**src/rtl/host_wrfifo.sv**
```systemverilog
// host_wrfifo: host bus write buffer for the VGA text terminal.
// Synchronises the asynchronous ncs/nwr/nrd strobes, captures each host
// register write into a FIFO (with a one-entry overflow holding register),
// and drains entries to the control block over a valid/ready handshake.
// Optional build macro: WRFIFO_STATUS_EN adds the fifo_level occupancy port.
module host_wrfifo #(
  parameter int DEPTH = 8,
  parameter int AW    = 4,
  parameter int DW    = 8
) (
  input  logic                     clk,
  input  logic                     nrst,
  input  logic                     ncs,
  input  logic                     nwr,
  input  logic                     nrd,
  input  logic [AW-1:0]            ext_address,
  input  logic [DW-1:0]            ext_data_in,
  output logic                     wait_sig,
  output logic                     rd_allow,
  output logic                     wr_valid,
  output logic [AW-1:0]            wr_address,
  output logic [DW-1:0]            wr_data,
  input  logic                     wr_ready
`ifdef WRFIFO_STATUS_EN
  ,
  output logic [$clog2(DEPTH):0]   fifo_level
`endif
);

  localparam int PW = $clog2(DEPTH);
  localparam int CW = PW + 1;
  localparam int EW = AW + DW;

  // Strobes packed so one generate loop builds all three synchronisers.
  logic [2:0] strobe_raw;
  logic [2:0] strobe_s;
  assign strobe_raw = {nrd, nwr, ncs};

  genvar gi;
  generate
    for (gi = 0; gi < 3; gi++) begin : g_sync
      logic [1:0] stage_reg;
      // Two-flop synchroniser; idles high so reset looks like "no strobe".
      always_ff @(posedge clk or negedge nrst) begin
        if (!nrst) stage_reg <= 2'b11;
        else       stage_reg <= {stage_reg[0], strobe_raw[gi]};
      end
      assign strobe_s[gi] = stage_reg[1];
    end
  endgenerate

  logic wr_act, rd_act, wr_event;
  logic wr_act_prev_reg;
  assign wr_act   = !strobe_s[0] && !strobe_s[1];
  assign rd_act   = !strobe_s[0] && !strobe_s[2];
  assign wr_event = wr_act && !wr_act_prev_reg;

  logic [EW-1:0] mem_reg [DEPTH];
  logic [PW-1:0] wr_ptr_reg, rd_ptr_reg;
  logic [CW-1:0] count_reg, count_next;
  logic          pend_v_reg;
  logic [EW-1:0] pend_reg;
  logic [EW-1:0] hold_reg;
  logic          wait_reg, rd_allow_reg;

  logic          full, empty, push, pop;
  logic [EW-1:0] push_word, head_word, bus_word;

  assign bus_word  = {ext_address, ext_data_in};
  assign full      = (count_reg == CW'(DEPTH));
  assign empty     = (count_reg == '0);
  // A pending entry always goes first so write order is never broken.
  assign push      = !full && (pend_v_reg || wr_event);
  assign push_word = pend_v_reg ? pend_reg : bus_word;
  assign pop       = !empty && wr_ready;
  assign head_word = mem_reg[rd_ptr_reg];

  // Storage array; no reset so it maps onto distributed RAM.
  always_ff @(posedge clk) begin
    if (push) mem_reg[wr_ptr_reg] <= push_word;
  end

  // Occupancy counter update.
  always_comb begin
    count_next = count_reg;
    case ({push, pop})
      2'b10:   count_next = count_reg + CW'(1);
      2'b01:   count_next = count_reg - CW'(1);
      default: count_next = count_reg;
    endcase
  end

  // Pointers, count, pending slot, last-popped hold and registered strobes.
  always_ff @(posedge clk or negedge nrst) begin
    if (!nrst) begin
      wr_act_prev_reg <= 1'b0;
      wr_ptr_reg      <= '0;
      rd_ptr_reg      <= '0;
      count_reg       <= '0;
      pend_v_reg      <= 1'b0;
      pend_reg        <= '0;
      hold_reg        <= '0;
      wait_reg        <= 1'b0;
      rd_allow_reg    <= 1'b0;
    end else begin
      wr_act_prev_reg <= wr_act;
      count_reg       <= count_next;
      if (push) wr_ptr_reg <= wr_ptr_reg + PW'(1);
      if (pop) begin
        rd_ptr_reg <= rd_ptr_reg + PW'(1);
        hold_reg   <= head_word;
      end
      if (wr_event && (full || pend_v_reg)) begin
        pend_v_reg <= 1'b1;
        pend_reg   <= bus_word;
      end else if (pend_v_reg && !full) begin
        pend_v_reg <= 1'b0;
      end
      wait_reg     <= pend_v_reg || (full && wr_act) || (rd_act && !empty);
      rd_allow_reg <= rd_act && empty && !pend_v_reg;
    end
  end

  // Head is shown while valid; the last popped entry is held when empty.
  assign wr_valid                = !empty;
  assign {wr_address, wr_data}   = empty ? hold_reg : head_word;
  assign wait_sig                = wait_reg;
  assign rd_allow                = rd_allow_reg;

`ifdef WRFIFO_STATUS_EN
  assign fifo_level = count_reg;
`endif

endmodule

```
**config.mk**
```make
export PLATFORM = asap7
export DESIGN_NAME = host_wrfifo
export DESIGN_NICKNAME = d
export VERILOG_FILES = /design/src/rtl/host_wrfifo.sv
export SDC_FILE = /design/constraint.sdc
export NUM_CORES = 1
export LEC_CHECK = 0
export ABC_CLOCK_PERIOD_IN_PS = 985
export BUFFER_PORTS_ARGS = -buffer_cell BUFx2_ASAP7_75t_R
export CAP_MARGIN = 20
export CORE_ASPECT_RATIO = 0.75
export CORE_MARGIN = 2
export CORE_UTILIZATION = 35
export CORNER = TC
export CTS_CLUSTER_SIZE = 30
export DETAILED_ROUTE_END_ITERATION = 10
export SLEW_MARGIN = 0
export SYNTH_ARGS = -nofsm -noshare
export SYNTH_HDL_FRONTEND = slang
export SYNTH_SLANG_ARGS = --single-unit
```
**constraint.sdc**
```tcl
# times in ps, capacitances in fF
create_clock -name clk -period 985 [get_ports clk]
set_input_delay 147.75 -clock clk [delete_from_list [all_inputs] [get_ports clk]]
set_output_delay 147.75 -clock clk [all_outputs]
set_load 2 [all_outputs]
```
* Word-level counts from Yosys, hierarchy flattened
Memory sizes are Yosys's and may differ from the RTL's.
Index checks and enable logic that the tools add are counted.
W data, S select, Z words.
** Storage, ports and cells
- Register bits after elaboration :: 44
- Bits in writable memories :: 96
- Memories kept :: 1
** Cells by class
- Add/sub/neg operators :: 4
- Eq/ne operators :: 3
- Muxes and demuxes :: 7
- Reduce and logical (&&, ||, !) cells :: 25
** Memories
- mem_reg :: depth 8, bits a word 12, rd ports 1, clocked after Yosys merged registers in 0, wr ports 1, RTL line 58 : logic [EW-1:0] mem_reg [DEPTH];
** Operators by type and width (count)
- $mux W12 :: 2
- $logic_and A1 B1 Y1 :: 11
- $pmux W4 S2 :: 1
- $logic_not A1 Y1 :: 7
- $add A3 B1 Y3 const B :: 2
- $add A4 B1 Y4 const B :: 1
- $eq A4 B4 Y1 const B :: 1
- $logic_not A4 Y1 :: 1
- $logic_or A1 B1 Y1 :: 4
- $mux W1 :: 4
- $reduce_bool A2 Y1 :: 2
- $sub A4 B1 Y4 const B :: 1
- $eq A2 B1 Y1 const B :: 1
- $eq A2 B2 Y1 const B :: 1

* Longest topological paths before layout
- Depth after elaboration :: 7
- Gate-level depth with buffers :: 11
- Gate-level depth less buffers :: 8

* Worst setup path after synthesis
Ideal clock, no wire load.
- Kind :: input to register
- From :: input wr_ready
- To :: register count_reg[2]
- Library setup time :: 8.7 ps
- Data arrival time :: 407.6 ps
- Data required time :: 976.3 ps
- Slack :: 568.7 ps
- Stages on the path :: 9
- Buffers on the path :: 1
- Cells stage by stage :: INVx1 NOR2x2 BUFx3 OA21x2 FAx1 AND2x2 AND4x1 AO221x1 XNOR2x2
** Between the ends
- Word-level cells in the longest chain between the ends :: 3
** RTL lines
- start, declared :: RTL line 23 : input logic wr_ready
- $logic_and A1 B1 Y1 (*) :: RTL line 75 : assign pop = !empty && wr_ready;
- $eq A2 B1 Y1 / $eq A2 B2 Y1 (equally long branches) :: RTL line 86 : case ({push, pop})
- $pmux W4 S2 / $reduce_bool A2 Y1 (equally long branches)
- end signal, assigned :: RTL line 107 : count_reg <= count_next;
- end, declared :: RTL line 60 : logic [CW-1:0] count_reg, count_next;
Mark *: on every way between the ends. The rest lies on a longest branch, timed or not.
A chain may end at the register's enable or synchronous reset.

* Worst setup path after layout
- From :: register rd_ptr_reg[0]
- To :: output wr_address[1]
** Between the ends
- Word-level cells in the longest chain between the ends :: 2
** RTL lines
- start, declared :: RTL line 59 : logic [PW-1:0] wr_ptr_reg, rd_ptr_reg;
- start signal, assigned :: RTL line 110 : rd_ptr_reg <= rd_ptr_reg + PW'(1);
- $mem_v2 Z8 W12
- $mux W12 :: RTL line 126 : assign {wr_address, wr_data} = empty ? hold_reg : head_word;
- end, declared :: RTL line 21 : output logic [AW-1:0] wr_address,
No other way between the ends.

==> metrics.cfg <==
[route]
vias_per_cell = 7.53
wl_per_cell_um = 2.52
vias = 6860
drc = 0
drt-initial-drc-count = 173
wl_um = 2290
antenna_left = 0
drt_first_pass_iters = 4

[clock_network]
cts_tree = built
htreeDepth = 4
cts_buffers = 17
path_clk_slew_ps = 16
postCtsSetupBuffers = 0
postCtsResizedCells = 0
root_buffer = BUFx4
cts_max_path_buffers = 2
cts_hold_buf = 0
clk_latency_ps = 85
numClockSinks = 140

[synth]
synthCells = 760
synth.largest_area_cell = DFFHQNx1
synth_area_leaders = DFFHQNx1 (26%), DFFASRHQNx1 (16%), OA21x2 (12%)
synthDistinctLibCells = 33
synth_seq_cells = 140
synth_top_area_share_pct = 26.1
syn-mean-instance-area_sq_um = 0.141
yosys_warnings = 1
netlist_area_sq_um = 107
yosysSeqAreaShare_pct = 41.7

[flow_run]
maxCapViolations = 0

[sta]
setup_viol = 0
fmax_mhz = 1590
timing.slew.headroom_pct = 24.7
fin_tns_setup_ps = 0
hold_viol = 0
worst_slew_pin_slew_ps = 241
slew_viol_final = 0
fin_skew_ps = 5.22
fin_crit_sh_pct = 63.9
fin_crit_ps = 629
rsz0062_at_grt = no

[grt]
grtUsageTotal_pct = 6.02
grt_pass1_wl_um = 3470
grt_start_max_net_pins = 69
gr-total-overflow = 0
grt_pass1_vias = 5983

[cells_and_area]
final_common_cell = OA21x2
multi_input_area_sq_um = 52.4
antenna_cells = 0
drive_gt1_share_pct = 36.3
mostFrequentLayoutCells = OA21x2 (123), AOI21x1 (97), DFFHQNx1 (96), INVx1 (76), NAND2x1 (62)
stdcell_count = 911
largest_reg_flops = 96
register_area_sq_um = 44.7
final_nets = 807
fillers = 1388
area_delta_synth_final_pct = 6.03

[worst_setup_path]
cp_cell_sequence = BUFx3 -> NAND2x1 -> OA211x2 -> OR3x1 -> AO31x2 -> BUFx2
crit_required_ps = 837
cp.arrival_ps = 481
critical_path_class = flop to output pin
critPathLaunchType = flop
crit_end = wr_address[1]
worstReg2RegStart = g_sync[0].stage_reg[1]$_DFF_PN1_
cp_slowest_cell = DFFASRHQNx1
r2r_cells = 5
rr_endpoint = mem_reg[5][10]$_DFFE_PP_
slowest_delay_ps = 105
crit_buf_inv = 2
critPathCaptureType = output pin
worstSetupStartpoint = rd_ptr_reg[0]$_DFFE_PN0P_
rrSetupSlack_ps = 510
path_max_fanout = 68
critical_path_depth = 6
path_delay_family = buffers and inverters

[placement]
place_congestion = 0.548
portBuffers = 32
placed_cells = 879
hpwl_um = 1420

[worst_hold_path]
hold_path.class = flop to flop

[power]
leakagePower_nw = 84.0
ir_drop_mv = 2.45
p_per_area_nw_per_um2 = 8080
fin_total_pwr_w = 0.000918

[status]
status = complete, no violations

[die]
die_area_sq_um = 464
rows = 55
initial_utilization_pct = 35.8
die_height_um = 19.2
die_w_um = 24.2
io_pins = 33
core_sq_um = 299

## stage by stage
step | setup WS [ps] | utilization, % | hold WS [ps] | instance area, sq um
after floorplan | 569 | - | 46.6 | 109
after global placement | 467 | 36.3 | 46.6 | 109
after detailed placement | 462 | 36.3 | 47.8 | 109
after CTS | 369 | 38.0 | 44.1 | 114
after global routing | 343 | 38.0 | 44.8 | 114
final | 356 | 38.0 | 44.5 | 114
## cells in the mapped netlist, drive strengths merged
master and n:
AO22 1, XNOR2 8, NOR2 36, NOR3 1
INV 77, BUF 73, DFFASRHQN 44, AO21 4
AND4 3, DFFHQN 96, AO221 3, FA 1
AND3 4, OA21 123, OAI21 2, TIEHI 1
AO31 24, NAND3 2, OA211 49, OR3 39
NAND2 62, OR4 2, AOI21 97, OR2 3
AND2 4, AOI211 1
## per-layer routing
layer	GRT usage [%]	up-vias	wire [um]
M2	15.7	3943	1050
M3	11.0	300	1040
M4	1.52	26	169
M6	0	0	0
M1	-	2591	-
M7	0	-	0
M5	1.19	0	28
## layout make-up
| cell class | instances | share of cell area, % |
|---|---|---|
| clock inverters | 11 | 0.860 |
| inverters | 77 | 2.98 |
| well taps | 110 | 2.82 |
| multi-input cells | 469 | 46.1 |
| flip-flops and latches | 140 | 39.3 |
| clock buffers | 21 | 3.66 |
| tie cells | 44 | 1.69 |
| repair buffers | 39 | 2.59 |
## cells by family (layout without fill, tap and decap cells)
kind of cell             after synthesis  after routing  share of synthesized area, %
AO/OA/AOI/OAI                        304            304                          34.1
XOR/XNOR                               8              8                          1.20
adder cells (fa/ha/maj)                1              1                         0.190
buffers and inverters                150            148                          9.44
flip-flops                           140            140                          41.7
other                                  1             44                        0.0408
AND/OR/NAND/NOR                      156            156                          13.4
## how the worst min path moves through the flow
stage / from / to / cells past startpoint
after floorplan: g_sync[0].stage_reg[0]$_DFF_PN1_ / g_sync[0].stage_reg[1]$_DFF_PN1_ / 1
after global placement: g_sync[2].stage_reg[0]$_DFF_PN1_ / g_sync[2].stage_reg[1]$_DFF_PN1_ / 1
after detailed placement: g_sync[2].stage_reg[0]$_DFF_PN1_ / g_sync[2].stage_reg[1]$_DFF_PN1_ / 1
after CTS: g_sync[1].stage_reg[0]$_DFF_PN1_ / g_sync[1].stage_reg[1]$_DFF_PN1_ / 1
after global routing: g_sync[1].stage_reg[0]$_DFF_PN1_ / g_sync[1].stage_reg[1]$_DFF_PN1_ / 1
final: g_sync[1].stage_reg[0]$_DFF_PN1_ / g_sync[1].stage_reg[1]$_DFF_PN1_ / 1
## power by group
group | leakage (nW) | internal, W | switching [W]
clock | 7.34 | 0.0000924 | 0.0000731
sequential | 28.9 | 0.000283 | 0.0000552
combinational | 47.7 | 0.000207 | 0.000207
total | 84.0 | 0.000583 | 0.000335
No activity file was read; power rests on OpenSTA's default activity.
